[src/rtl/processador_multiciclo_param_pkg.sv]
// ============================================================================
// processador_pkg : opcodes, Tstep encodings and bus-select codes
// Rev 1.0
// ============================================================================
`default_nettype none

package processador_pkg;

  localparam logic [2:0] OP_MV   = 3'b000;
  localparam logic [2:0] OP_MVI  = 3'b001;
  localparam logic [2:0] OP_ADD  = 3'b010;
  localparam logic [2:0] OP_SUB  = 3'b011;
  localparam logic [2:0] OP_AND  = 3'b100;
  localparam logic [2:0] OP_MVNZ = 3'b101;

  typedef enum logic [1:0] {
    T0 = 2'd0,
    T1 = 2'd1,
    T2 = 2'd2,
    T3 = 2'd3
  } tstep_e;

  typedef enum logic [1:0] {
    SEL_NONE = 2'd0,
    SEL_DIN  = 2'd1,
    SEL_REG  = 2'd2,
    SEL_G    = 2'd3
  } bus_sel_e;

endpackage

`default_nettype wire

[src/rtl/processador_multiciclo_param_regn.sv]
// ============================================================================
// regn : N-bit register with load enable and asynchronous clear
// Rev 1.0
// ============================================================================
`default_nettype none

module regn #(
  parameter int N = 16
) (
  input  logic         clk,
  input  logic         rst,
  input  logic         en,
  input  logic [N-1:0] d,
  output logic [N-1:0] Q
);

  logic [N-1:0] q_q;
  logic [N-1:0] q_d;

  always_comb begin
    q_d = en ? d : q_q;
  end

  always_ff @(posedge clk or posedge rst) begin
    if (rst) begin
      q_q <= '0;
    end else begin
      q_q <= q_d;
    end
  end

  assign Q = q_q;

endmodule

`default_nettype wire

[src/rtl/processador_multiciclo_param.sv]
// ============================================================================
// processador_multiciclo_param : parametrised multicycle core with shared bus,
// A/G ALU path and a T0..T3 step sequencer
// Rev 1.0
// ============================================================================
`default_nettype none

module processador_multiciclo_param
  import processador_pkg::*;
#(
  parameter int DATA_W   = 16,
  parameter int REG_BITS = 3
) (
  input  logic              Clock,
  input  logic              Reset,
  input  logic              Run,
  input  logic [DATA_W-1:0] DIN,
  output logic              Done,
  output logic [DATA_W-1:0] BusWires,
  output logic [1:0]        Tstep
);

  localparam int IR_W = 3 + 2 * REG_BITS;
  localparam int NREG = 2 ** REG_BITS;

  if (DATA_W < IR_W) begin : g_width_check
    $error("DATA_W must be at least 3 + 2*REG_BITS");
  end

  tstep_e                tstep_q, tstep_d;
  bus_sel_e              bus_sel;
  logic [REG_BITS-1:0]   bus_idx;
  logic [NREG-1:0]       reg_en;
  logic                  a_en, g_en, ir_en, done;
  logic [IR_W-1:0]       ir_q;
  logic [DATA_W-1:0]     a_q, g_q, alu_d;
  logic [DATA_W-1:0]     r_q [NREG];

  logic [2:0]            opcode;
  logic [REG_BITS-1:0]   rx, ry;

  assign opcode = ir_q[IR_W-1 -: 3];
  assign rx     = ir_q[2*REG_BITS-1 -: REG_BITS];
  assign ry     = ir_q[REG_BITS-1:0];

  always_comb begin
    tstep_d = tstep_q;
    bus_sel = SEL_NONE;
    bus_idx = ry;
    reg_en  = '0;
    a_en    = 1'b0;
    g_en    = 1'b0;
    ir_en   = 1'b0;
    done    = 1'b0;
    unique case (tstep_q)
      T0: begin
        if (Run) begin
          ir_en   = 1'b1;
          tstep_d = T1;
        end
      end
      T1: begin
        case (opcode)
          OP_MV, OP_MVNZ: begin
            bus_sel    = SEL_REG;
            // mvnz tests the G left behind by the most recent ALU op
            reg_en[rx] = (opcode == OP_MV) || (g_q != '0);
            done       = 1'b1;
            tstep_d    = T0;
          end
          OP_MVI: begin
            bus_sel    = SEL_DIN;
            reg_en[rx] = 1'b1;
            done       = 1'b1;
            tstep_d    = T0;
          end
          OP_ADD, OP_SUB, OP_AND: begin
            bus_sel = SEL_REG;
            bus_idx = rx;
            a_en    = 1'b1;
            tstep_d = T2;
          end
          default: begin
            done    = 1'b1;
            tstep_d = T0;
          end
        endcase
      end
      T2: begin
        bus_sel = SEL_REG;
        g_en    = 1'b1;
        tstep_d = T3;
      end
      T3: begin
        bus_sel    = SEL_G;
        reg_en[rx] = 1'b1;
        done       = 1'b1;
        tstep_d    = T0;
      end
    endcase
  end

  always_ff @(posedge Clock or posedge Reset) begin
    if (Reset) begin
      tstep_q <= T0;
    end else begin
      tstep_q <= tstep_d;
    end
  end

  always_comb begin
    BusWires = '0;
    case (bus_sel)
      SEL_DIN:  BusWires = DIN;
      SEL_REG:  BusWires = r_q[bus_idx];
      SEL_G:    BusWires = g_q;
      default:  BusWires = '0;
    endcase
  end

  always_comb begin
    case (opcode)
      OP_SUB:  alu_d = a_q - BusWires;
      OP_AND:  alu_d = a_q & BusWires;
      default: alu_d = a_q + BusWires;
    endcase
  end

  regn #(.N(IR_W)) u_ir (
    .clk(Clock), .rst(Reset), .en(ir_en), .d(DIN[IR_W-1:0]), .Q(ir_q)
  );

  regn #(.N(DATA_W)) u_a (
    .clk(Clock), .rst(Reset), .en(a_en), .d(BusWires), .Q(a_q)
  );

  regn #(.N(DATA_W)) u_g (
    .clk(Clock), .rst(Reset), .en(g_en), .d(alu_d), .Q(g_q)
  );

  for (genvar i = 0; i < NREG; i++) begin : g_regs
    regn #(.N(DATA_W)) u_r (
      .clk(Clock), .rst(Reset), .en(reg_en[i]), .d(BusWires), .Q(r_q[i])
    );
  end

  assign Done  = done;
  assign Tstep = tstep_q;

endmodule

`default_nettype wire

[config.mk]
export PLATFORM = ihp-sg13g2
export DESIGN_NAME = processador_multiciclo_param
export DESIGN_NICKNAME = d
export VERILOG_FILES = /design/src/rtl/processador_multiciclo_param_pkg.sv /design/src/rtl/processador_multiciclo_param_regn.sv /design/src/rtl/processador_multiciclo_param.sv
export SDC_FILE = /design/constraint.sdc
export NUM_CORES = 1
export LEC_CHECK = 0
export BUFFER_PORTS_ARGS = -buffer_cell sg13g2_buf_2
export CAP_MARGIN = 0
export CELL_PAD_IN_SITES_DETAIL_PLACEMENT = 1
export CELL_PAD_IN_SITES_GLOBAL_PLACEMENT = 1
export CORE_MARGIN = 20
export CORE_UTILIZATION = 45
export DETAILED_ROUTE_END_ITERATION = 10
export PLACE_DENSITY = 0.76
export SYNTH_ARGS = -nofsm -noshare
export SYNTH_HDL_FRONTEND = slang
export SYNTH_SLANG_ARGS = --single-unit
[constraint.sdc]
create_clock -name Clock -period 3.85 [get_ports Clock]
set_input_delay 0 -clock Clock [delete_from_list [all_inputs] [get_ports Clock]]
set_output_delay 0 -clock Clock [all_outputs]
set_load 0.1 [all_outputs]
==> impl_metrics.json, run 1 <==
{
  "multi_input_comb_area_mm2": 0.00890,
  "seqCellArea_mm2": 0.00838,
  "dpl.hpwl_um": 33500,
  "ys_ff_latch": 171,
  "cp_slowest_stage_delay_ns": 0.27,
  "dp.cells": 1318,
  "wl_per_cell_um": 33.3,
  "status": "finished, violations left",
  "dp_slack_ns": -0.197,
  "critical_path_class": "reg2reg",
  "dieArea_mm2": 0.0591,
  "path_clk_slew_ns": 0.03,
  "synth_compound_area_share_pct": 16.9,
  "hp-start": "DIN[10]",
  "grt_max_degree": 17,
  "cts_tree": "built",
  "ios": 38,
  "hold_viol_final": 0,
  "gr-total-overflow": 0,
  "drive_above_1_share_pct": 12.9,
  "reg2reg_to": "u_g.Q[15]$_DFFE_PP0P_",
  "routed_wl_um": 48200,
  "grt_setup_unrepaired": "yes",
  "area.growth.synth_to_final_pct": 18.6,
  "rows": 53,
  "r2r_cells": 29,
  "crit_slowest_cell": "or4_1",
  "ys_warn_count": 1,
  "grt_pass1_wl_um": 71400,
  "synthSimpleGateAreaFrac_pct": 19.8,
  "worst_slew_pin_slew_ns": 0.514,
  "vias": 10100,
  "min_path_type": "in2reg",
  "num-fill-cells": 2748,
  "syn_nets": 1198,
  "yosys-mux-area-fraction_pct": 8.56,
  "firstDrtPassIters": 4,
  "violations": "max-fanout violations, negative setup slack",
  "setup_viol": 6,
  "diodes": 0,
  "start_util_pct": 45.8,
  "seq_area_frac_synth_pct": 45.1,
  "maxSlewHeadroom_pct": 79.5,
  "die_w_um": 243,
  "cp.arrival_ns": 4.45,
  "globalplace.congestion": 0.483,
  "fin_crit_sh_pct": 109,
  "r2r_slack_ns": -0.36,
  "grt_pass1_vias": 10000,
  "cts-buffers-inserted": 49,
  "slew_violations": 0,
  "viasPerCell": 6.96,
  "cap_violations": 0,
  "drtIter0Drc": 793,
  "synthFlopType": "dfrbpq_1",
  "synth_cells": 1179,
  "core_mm2": 0.0406,
  "cts_sinks": 171,
  "fanout_violations": 1,
  "holdPathEnd": "u_a.Q[10]$_DFFE_PP0P_",
  "min_delay_path_depth": 4,
  "antenna_found_initial": 0,
  "globalRouteTotalUtil_pct": 10.3,
  "syn_avg_cell_area_um2": 15.8,
  "synth_comb_area_leader": "simple AND/OR/NAND/NOR gates",
  "antenna_left": 0,
  "dieHeight_um": 243,
  "worstPathRequired_ns": 4.09,
  "clkLatencyLatePin_ns": 0.37,
  "tapCellCount": 0,
  "fin_worst_skew_ns": 0.00911,
  "ys_types": 36,
  "drt_drc_violations_left": 0,
  "cp-end-kind": "flop",
  "clock_path_buffers": 3,
  "nNetsFinal": 1458,
  "setup_ws_ns": -0.360,
  "cts_root_buf": "buf_8",
  "h-tree-depth": 5,
  "rr_startpoint": "u_ir.Q[8]$_DFFE_PP0P_",
  "crit_fanout": 6,
  "synth-xor-area-share_pct": 2.03,
  "fin_cells": 1448,
  "syn-cell-area_mm2": 0.0186,
  "cp-start-kind": "flop",
  "period_minus_slack_ns": 4.21,
  "max_freq_ghz": 0.238,
  "port_buffers": 37
}
[per-layer routing]
layer	GRT usage [%]	share of wire, %	vias to the layer above	routed length (um)
Metal2	26.3	53	4903	25400
Metal4	0.355	5.5	4	2630
Metal1	-	-	4804	-
Metal3	15.6	42	366	20200
Metal5	0	0.056	-	27
[cells in the final DEF, fill, tap and decap left out, drive strengths merged, types with 11 or more instances in the layout]
master / Yosys / layout
o21ai: 183 / 183
nand3: 34 / 34
mux2: 33 / 33
nand4: 16 / 16
nand2b: 18 / 18
mux4: 26 / 26
a22oi: 18 / 18
nand2: 170 / 170
and2: 28 / 28
xnor2: 25 / 25
nor4: 21 / 21
a221oi: 31 / 31
a21o: 15 / 15
a21oi: 69 / 69
inv: 49 / 60
nor3: 24 / 24
nor2: 71 / 71
dfrbpq: 171 / 171
and3: 12 / 12
buf: 132 / 379
dlygate4sd3: 0 / 11
[worst max path at each step]
stage,startpoint,to,cells past startpoint,slack [ns]
global route,u_ir.Q[8]$_DFFE_PP0P_,u_g.Q[15]$_DFFE_PP0P_,34,-0.57
finish,u_ir.Q[8]$_DFFE_PP0P_,u_g.Q[15]$_DFFE_PP0P_,29,-0.36
global placement,Tstep[1]$_DFFE_PP0P_,u_g.Q[15]$_DFFE_PP0P_,26,-0.14
CTS,u_ir.Q[8]$_DFFE_PP0P_,u_g.Q[15]$_DFFE_PP0P_,28,-0.07
detailed placement,u_ir.Q[7]$_DFFE_PP0P_,u_g.Q[15]$_DFFE_PP0P_,25,-0.20
floorplan,Tstep[0]$_DFFE_PP0P_,u_g.Q[14]$_DFFE_PP0P_,27,-0.06
[metrics by stage]
stage	util [%]	TNS, ns	hold WS [ns]	area (um^2)
4_1_cts	53.7	-0.133	0.00160	21800
3_3_place_gp	48.4	-0.216	0.183	19600
2_1_floorplan	-	-0.102	0.108	18700
6_report	54.3	-1.36	0.0185	22000
3_5_place_dp	48.4	-0.371	0.201	19600
5_1_grt	54.3	-2.96	0.0302	22000
[cells in the mapped netlist, drive strengths merged (25+ instances only)]
| cell type | count | area, um^2 |
|---|---|---|
| o21ai | 183 | 1660 |
| dfrbpq | 171 | 8380 |
| nand2 | 170 | 1240 |
| buf | 132 | 1160 |
| nor2 | 71 | 519 |
| a21oi | 69 | 637 |
| inv | 49 | 267 |
| nand3 | 34 | 308 |
| mux2 | 33 | 599 |
| a221oi | 31 | 450 |
| and2 | 28 | 254 |
| mux4 | 26 | 991 |
| xnor2 | 25 | 363 |
[cell families after synthesis]
logic type,Yosys count
buffers and inverters,181
DFF,171
muxes,59
and+or+nand+nor,426
AOI/OAI and AO/OA,316
xor gates and xnor gates,26
[worst max-delay path: cells and delay by family (launching register included)]
family / cells / cell delay (ns)
and+or+nand+nor: 9 / 1.26
DFF: 1 / 0.21
buffers and inverters: 8 / 0.99
AOI/OAI and AO/OA: 12 / 1.60
[sequential cells by signal (all words and copies together), names as in the netlist]
register	count
g_regs.u_r.Q	128
u_a.Q	16
u_g.Q	16
u_ir.Q	9
Tstep	2
[what timing repair did]
| item | CTS | global route |
|---|---|---|
| setup buffers | 42 | 27 |
| setup endpoints to repair | 5 | 10 |
| pin swaps | 25 | 31 |
| endpoints found under the hold margin | 11 | 0 |
| gates cloned | 0 | 0 |
| hold buffers | 11 | 0 |
| gates resized for setup | 23 | 28 |
[cell type report]
| cell class | count | area share (%) |
|---|---|---|
| Multi-Input combinational cell | 827 | 40.4 |
| Clock inverter | 11 | 0.272 |
| Clock buffer | 49 | 6.83 |
| Inverter | 49 | 1.40 |
| Timing Repair Buffer | 341 | 13.1 |
| Sequential cell | 171 | 38.1 |
Power of run 1 is not shown: default switching activity piles up to over one toggle a cycle in this logic, so the estimate is an artifact.
==> run 2: changes to the inputs <==
--- a/config.mk
+++ b/config.mk
@@ -10,9 +10,10 @@
 export CELL_PAD_IN_SITES_DETAIL_PLACEMENT = 1
 export CELL_PAD_IN_SITES_GLOBAL_PLACEMENT = 1
 export CORE_MARGIN = 20
-export CORE_UTILIZATION = 45
+export CORE_UTILIZATION = 46
 export DETAILED_ROUTE_END_ITERATION = 10
-export PLACE_DENSITY = 0.76
+export PLACE_DENSITY = 0.74
+export SKIP_LAST_GASP = 1
 export SYNTH_ARGS = -nofsm -noshare
 export SYNTH_HDL_FRONTEND = slang
 export SYNTH_SLANG_ARGS = --single-unit
==> constraint.sdc (replaced) <==
create_clock -name Clock -period 3.9 [get_ports Clock]
set_input_delay 0 -clock Clock [delete_from_list [all_inputs] [get_ports Clock]]
set_output_delay 0 -clock Clock [all_outputs]
set_load 0.1 [all_outputs]
==> run 2 against run 1 <==
Effect of this change: the run still ends with max-fanout violations, negative setup slack unresolved; cell count is 2.3% higher; wire length is 2.1% lower; critical path depth is 2 higher; setup slack worse by 0.11 ns; utilization is 2.3 points higher; non-clock buffer count is 33 higher; die area is 1.8% lower; register-to-register slack worse by 0.11 ns; global-route usage is 0.43 points higher; sequential share of layout area is 0.48 points lower; critical path type unchanged; critical endpoint is now u_g.Q[14]$_DFFE_PP0P_.
==> impl_metrics.json, run 2 (same netlist as run 1, synthesis figures left out) <==
{
  "dieArea_mm2": 0.0581,
  "ios": 38,
  "gr-total-overflow": 0,
  "clkLatencyLatePin_ns": 0.38,
  "mostFrequentLayoutCells": "buf_1, o21ai_1, dfrbpq_1",
  "period_minus_slack_ns": 4.37,
  "cp_top_family": "compound AO/OA/AOI/OAI gates",
  "die_w_um": 241,
  "path_clk_slew_ns": 0.03,
  "drtIter0Drc": 598,
  "path_buf_inv": 10,
  "dpl.hpwl_um": 33000,
  "fin_worst_skew_ns": 0.0180,
  "cts_root_buf": "buf_8",
  "max_freq_ghz": 0.229,
  "globalRouteTotalUtil_pct": 10.7,
  "grt_max_degree": 17,
  "rows": 52,
  "critical_path_class": "reg2reg",
  "grt_setup_unrepaired": "yes",
  "grt_pass1_wl_um": 73400,
  "setup_tns_ns": -1.49,
  "nNetsFinal": 1491,
  "cts-buffers-inserted": 49,
  "min_path_type": "in2reg",
  "vias": 10100,
  "crit_slowest_cell": "a221oi_1",
  "start_util_pct": 47.1,
  "firstDrtPassIters": 5,
  "cp_slowest_stage_delay_ns": 0.27,
  "diodes": 0,
  "cp.arrival_ns": 4.62,
  "rr_startpoint": "u_ir.Q[7]$_DFFE_PP0P_",
  "dieHeight_um": 241,
  "slew_violations": 0,
  "cp-end-kind": "flop",
  "worstPathRequired_ns": 4.14,
  "hp-start": "DIN[12]",
  "timing.hold.ws_ns": 0.0469,
  "tapCellCount": 0,
  "layout_commonest_cell": "buf_1",
  "largest_register_ffs": 128,
  "startpoint": "u_ir.Q[7]$_DFFE_PP0P_",
  "port_buffers": 37,
  "fanout_violations": 1,
  "worst_slew_pin_slew_ns": 0.643,
  "antenna_found_initial": 0,
  "drive_above_1_share_pct": 12.8,
  "violations": "max-fanout violations, negative setup slack",
  "maxSlewHeadroom_pct": 74.4,
  "num-fill-cells": 2636,
  "metal3_length_um": 20200,
  "cap_violations": 0,
  "h-tree-depth": 5,
  "wl_metal2_um": 24900,
  "fin_crit_sh_pct": 112,
  "cts_tree": "built",
  "cts_sinks": 171,
  "setup_ws_ns": -0.473,
  "wl_per_cell_um": 31.9,
  "crit_fanout": 6,
  "core_mm2": 0.0394,
  "grt_pass1_vias": 10300,
  "routed_wl_um": 47200,
  "crit_top_cell": "a221oi_1",
  "globalplace.congestion": 0.489,
  "clock_path_buffers": 3,
  "cp-start-kind": "flop",
  "wl_metal4_um": 2060,
  "viasPerCell": 6.85,
  "antenna_left": 0,
  "area.growth.synth_to_final_pct": 20.1,
  "status": "finished, violations left",
  "drt_drc_violations_left": 0,
  "setup_viol": 6,
  "hold_viol_final": 0
}
[run 2: what timing repair did]
item | in CTS | in global routing
resized for setup | 23 | 30
hold endpoints to repair | 15 | 0
setup buffers | 111 | 37
setup endpoints to repair | 5 | 19
hold buffers | 12 | 0
pin swaps | 23 | 37
[run 2: layout make-up]
type / instances / area (um^2) / area share (%)
Sequential cell: 171 / 8380 / 37.6
Timing Repair Buffer: 374 / 3120 / 14.0
Inverter: 49 / 307 / 1.37
Clock inverter: 11 / 59.9 / 0.268
Multi-Input combinational cell: 827 / 8940 / 40.1
Clock buffer: 49 / 1500 / 6.74
[run 2: worst paths after layout]
kind / to / cells after the start / slack (ns)
min: u_a.Q[12]$_DFFE_PP0P_ / 4 / 0.05
max in group asynchronous: g_regs[7].u_r.Q[10]$_DFFE_PP0P_ / 8 / 2.34
min reg2reg: g_regs[1].u_r.Q[15]$_DFFE_PP0P_ / 2 / 0.28
max: u_g.Q[14]$_DFFE_PP0P_ / 31 / -0.47
min in group asynchronous: g_regs[6].u_r.Q[1]$_DFFE_PP0P_ / 3 / 0.36
max reg2reg: u_g.Q[14]$_DFFE_PP0P_ / 31 / -0.47
[run 2: through the flow]
| stage | setup slack (ns) | area (um^2) | util (%) | std cells |
|---|---|---|---|---|
| floorplan | -0.00708 | 18700 | - | 1179 |
| global placement | -0.113 | 19500 | 49.4 | 1299 |
| detailed placement | -0.237 | 19500 | 49.4 | 1299 |
| CTS | -0.0724 | 22200 | 56.2 | 1481 |
| global route | -0.711 | 22300 | 56.6 | 1481 |
| finish | -0.473 | 22300 | 56.6 | 1481 |
[run 2: metal layers]
metal | share of wire [%] | global-route usage (%)
Metal3 | 43 | 16.3
Metal5 | 0 | 0
Metal4 | 4.4 | 0.345
Metal2 | 53 | 27.5
[run 2: tightest hold or removal path, delay by kind of cell]
family / cells / cell delay [ns]
compound gates: 2 / 0.18
buf+inv: 2 / 0.18
Power of run 2 is left out for the same reason.
==> run 3: changes to the inputs <==
--- a/config.mk
+++ b/config.mk
@@ -12,8 +12,9 @@
 export CORE_MARGIN = 20
 export CORE_UTILIZATION = 46
 export DETAILED_ROUTE_END_ITERATION = 10
-export PLACE_DENSITY = 0.74
+export PLACE_DENSITY_LB_ADDON = 0.25
 export SKIP_LAST_GASP = 1
 export SYNTH_ARGS = -nofsm -noshare
 export SYNTH_HDL_FRONTEND = slang
+export SYNTH_HIERARCHICAL = 1
 export SYNTH_SLANG_ARGS = --single-unit
==> run 3 against run 2 <==
Effect of this change: the flow finishes with violations (max-fanout violations); setup slack better by 0.60 ns; die area grew 2.2%; first-iteration DRC count fell by 19%; synthesized cell count fell by 17%.
==> impl_metrics.json, run 3 <==
{
  "cp_top_family": "compound AO/OA/AOI/OAI gates",
  "crit_top_cell": "a221oi_1",
  "cp-end-kind": "flop",
  "drive_above_1_share_pct": 17.4,
  "num-fill-cells": 2575,
  "fin_util_pct": 52.2,
  "clkLatencyLatePin_ns": 0.39,
  "synth_common_cells": "dfrbpq_1, mux2_1, inv_1",
  "min_delay_path_depth": 4,
  "viasPerCell": 6.86,
  "violations": "max-fanout violations",
  "routed_wl_um": 42500,
  "synthTopCellsByArea": "dfrbpq_1, mux2_1, mux2_2",
  "cp_slowest_stage_delay_ns": 0.22,
  "fanout_violations": 1,
  "ys_types": 37,
  "slew_violations": 0,
  "timing.hold.ws_ns": 0.0559,
  "cts_root_buf": "buf_8",
  "reg2reg_to": "u_g/Q[15]$_DFFE_PP0P_",
  "status": "finished, violations left",
  "ys_warn_count": 14,
  "antenna_found_initial": 0,
  "hp-start": "DIN[13]",
  "path_clk_slew_ns": 0.03,
  "crit_slowest_cell": "a221oi_1",
  "multi_input_comb_area_mm2": 0.00879,
  "synth_cells": 977,
  "worst_slew_pin_slew_ns": 0.573,
  "fin_cells": 1196,
  "layout_commonest_cell": "dfrbpq_1",
  "port_buffers": 37,
  "h-tree-depth": 5,
  "dp.cells": 1099,
  "wl_per_cell_um": 35.5,
  "syn-cell-area_mm2": 0.0191,
  "firstDrtPassIters": 5,
  "synth_top_area_share_pct": 43.9,
  "gr-total-overflow": 0,
  "seqCellArea_mm2": 0.00838,
  "ys_ff_latch": 171,
  "hold_viol_final": 0,
  "rows": 53,
  "syn_nets": 996,
  "dieArea_mm2": 0.0594,
  "worstPathRequired_ns": 4.17,
  "tapCellCount": 0,
  "r2r_cells": 26,
  "crit_fanout": 7,
  "antenna_left": 0,
  "synth_top_cell_by_area": "dfrbpq_1",
  "area.growth.synth_to_final_pct": 11.3,
  "globalRouteTotalUtil_pct": 9.57,
  "mostFrequentLayoutCells": "dfrbpq_1, buf_1, mux2_1",
  "clock_path_buffers": 3,
  "path_depth": 26,
  "core_mm2": 0.0407,
  "largest_register_ffs": 128,
  "period_minus_slack_ns": 3.78,
  "nNetsFinal": 1206,
  "synthSimpleGateAreaFrac_pct": 12.1,
  "synth_comb_area_leader": "multiplexers",
  "syn_avg_cell_area_um2": 19.5,
  "seq_area_frac_synth_pct": 43.9,
  "grt_pass1_vias": 8680,
  "fin_worst_skew_ns": 0.0326,
  "synth_compound_area_share_pct": 8.46,
  "cp-start-kind": "flop",
  "synth-xor-area-share_pct": 2.36,
  "die_w_um": 244,
  "synthFlopType": "dfrbpq_1",
  "min_path_type": "in2reg",
  "yosys-mux-area-fraction_pct": 22.9,
  "diodes": 0,
  "grt_pass1_wl_um": 64300,
  "max_freq_ghz": 0.265,
  "cts_sinks": 171,
  "dpl.hpwl_um": 31900,
  "setup_viol": 0,
  "path_buf_inv": 7,
  "r2r_slack_ns": 0.12,
  "critical_path_class": "reg2reg",
  "rr_startpoint": "u_ir/Q[7]$_DFFE_PP0P_",
  "cts-buffers-inserted": 49,
  "drtIter0Drc": 485,
  "dieHeight_um": 244,
  "vias": 8206,
  "yosysMostFrequentCell": "dfrbpq_1",
  "holdPathEnd": "u_a/Q[13]$_DFFE_PP0P_",
  "ios": 38,
  "start_util_pct": 46.9,
  "cp.arrival_ns": 4.05,
  "globalplace.congestion": 0.480,
  "grt_max_degree": 17,
  "cap_violations": 0,
  "fin_crit_sh_pct": 96.8,
  "maxSlewHeadroom_pct": 77.2,
  "drt_drc_violations_left": 0,
  "cts_tree": "built"
}
[run 3: cell types whose count changed in the layout (fill, tap and decap cells not counted), sizes merged, moves of 7 or more]
| cell | before | now |
|---|---|---|
| nor4 | 21 | 14 |
| a21oi | 69 | 43 |
| buf | 411 | 274 |
| and2 | 28 | 13 |
| o21ai | 183 | 57 |
| nand3 | 34 | 47 |
| nand2 | 170 | 51 |
| mux2 | 33 | 180 |
| nor2 | 71 | 49 |
| inv | 60 | 89 |
[run 3: cells by family (layout without fill, tap and decap cells)]
| kind of cell | Yosys count | after routing |
|---|---|---|
| simple gates | 258 | 258 |
| buf+inv | 157 | 376 |
| compound gates | 154 | 154 |
| mux | 206 | 206 |
| xor+xnor | 31 | 31 |
| flops | 171 | 171 |
[run 3: repair_timing]
action,CTS,global route
gates cloned,0,0
resized for setup,8,20
hold endpoints to repair,19,1
setup buffers,1,23
pin swaps,1,21
endpoints found under the setup margin,2,4
hold buffers,12,1
[run 3: layer usage]
metal / share of wire, % / routed length, um / global-route usage [%] / vias to the layer above
Metal1: - / - / - / 4058
Metal5: 0.11 / 45 / 0 / -
Metal2: 55 / 23200 / 24.6 / 3989
Metal3: 43 / 18300 / 14.7 / 157
Metal4: 2.3 / 961 / 0 / 2
[run 3: layout make-up]
class / count / share of cell area [%]
clock buffers: 49 / 7.09
clock inverters: 11 / 0.282
inverters: 78 / 2.08
multi-input cells: 649 / 41.4
flip-flops and latches: 171 / 39.5
repair buffers: 238 / 9.63
[run 3: worst max-delay path by stage]
| stage | start | endpoint | slack [ns] |
|---|---|---|---|
| 2_1_floorplan | Tstep[1]$_DFFE_PP0P_ | u_g/Q[15]$_DFFE_PP0P_ | 0.02 |
| 3_3_place_gp | u_ir/Q[7]$_DFFE_PP0P_ | u_g/Q[15]$_DFFE_PP0P_ | -0.06 |
| 3_5_place_dp | u_ir/Q[7]$_DFFE_PP0P_ | u_g/Q[15]$_DFFE_PP0P_ | -0.07 |
| 4_1_cts | Tstep[1]$_DFFE_PP0P_ | u_g/Q[15]$_DFFE_PP0P_ | 0.008 |
| 5_1_grt | Tstep[0]$_DFFE_PP0P_ | u_g/Q[15]$_DFFE_PP0P_ | -0.02 |
| 6_report | u_ir/Q[7]$_DFFE_PP0P_ | u_g/Q[15]$_DFFE_PP0P_ | 0.12 |
[run 3: stage by stage]
step | setup WS, ns | instance area [um^2] | TNS (ns)
2_1_floorplan | 0.0154 | 19100 | 0
3_3_place_gp | -0.0576 | 19100 | -0.0576
3_5_place_dp | -0.0670 | 19100 | -0.0670
4_1_cts | 0.00836 | 20900 | 0
5_1_grt | -0.0205 | 21200 | -0.0205
6_report | 0.125 | 21200 | 0
[run 3: worst min-delay path: stages]
cell      delay (ns)
buf_2           0.06
a221oi_1        0.14
inv_1           0.08
mux2_1          0.10
Power of run 3 is left out for the same reason.
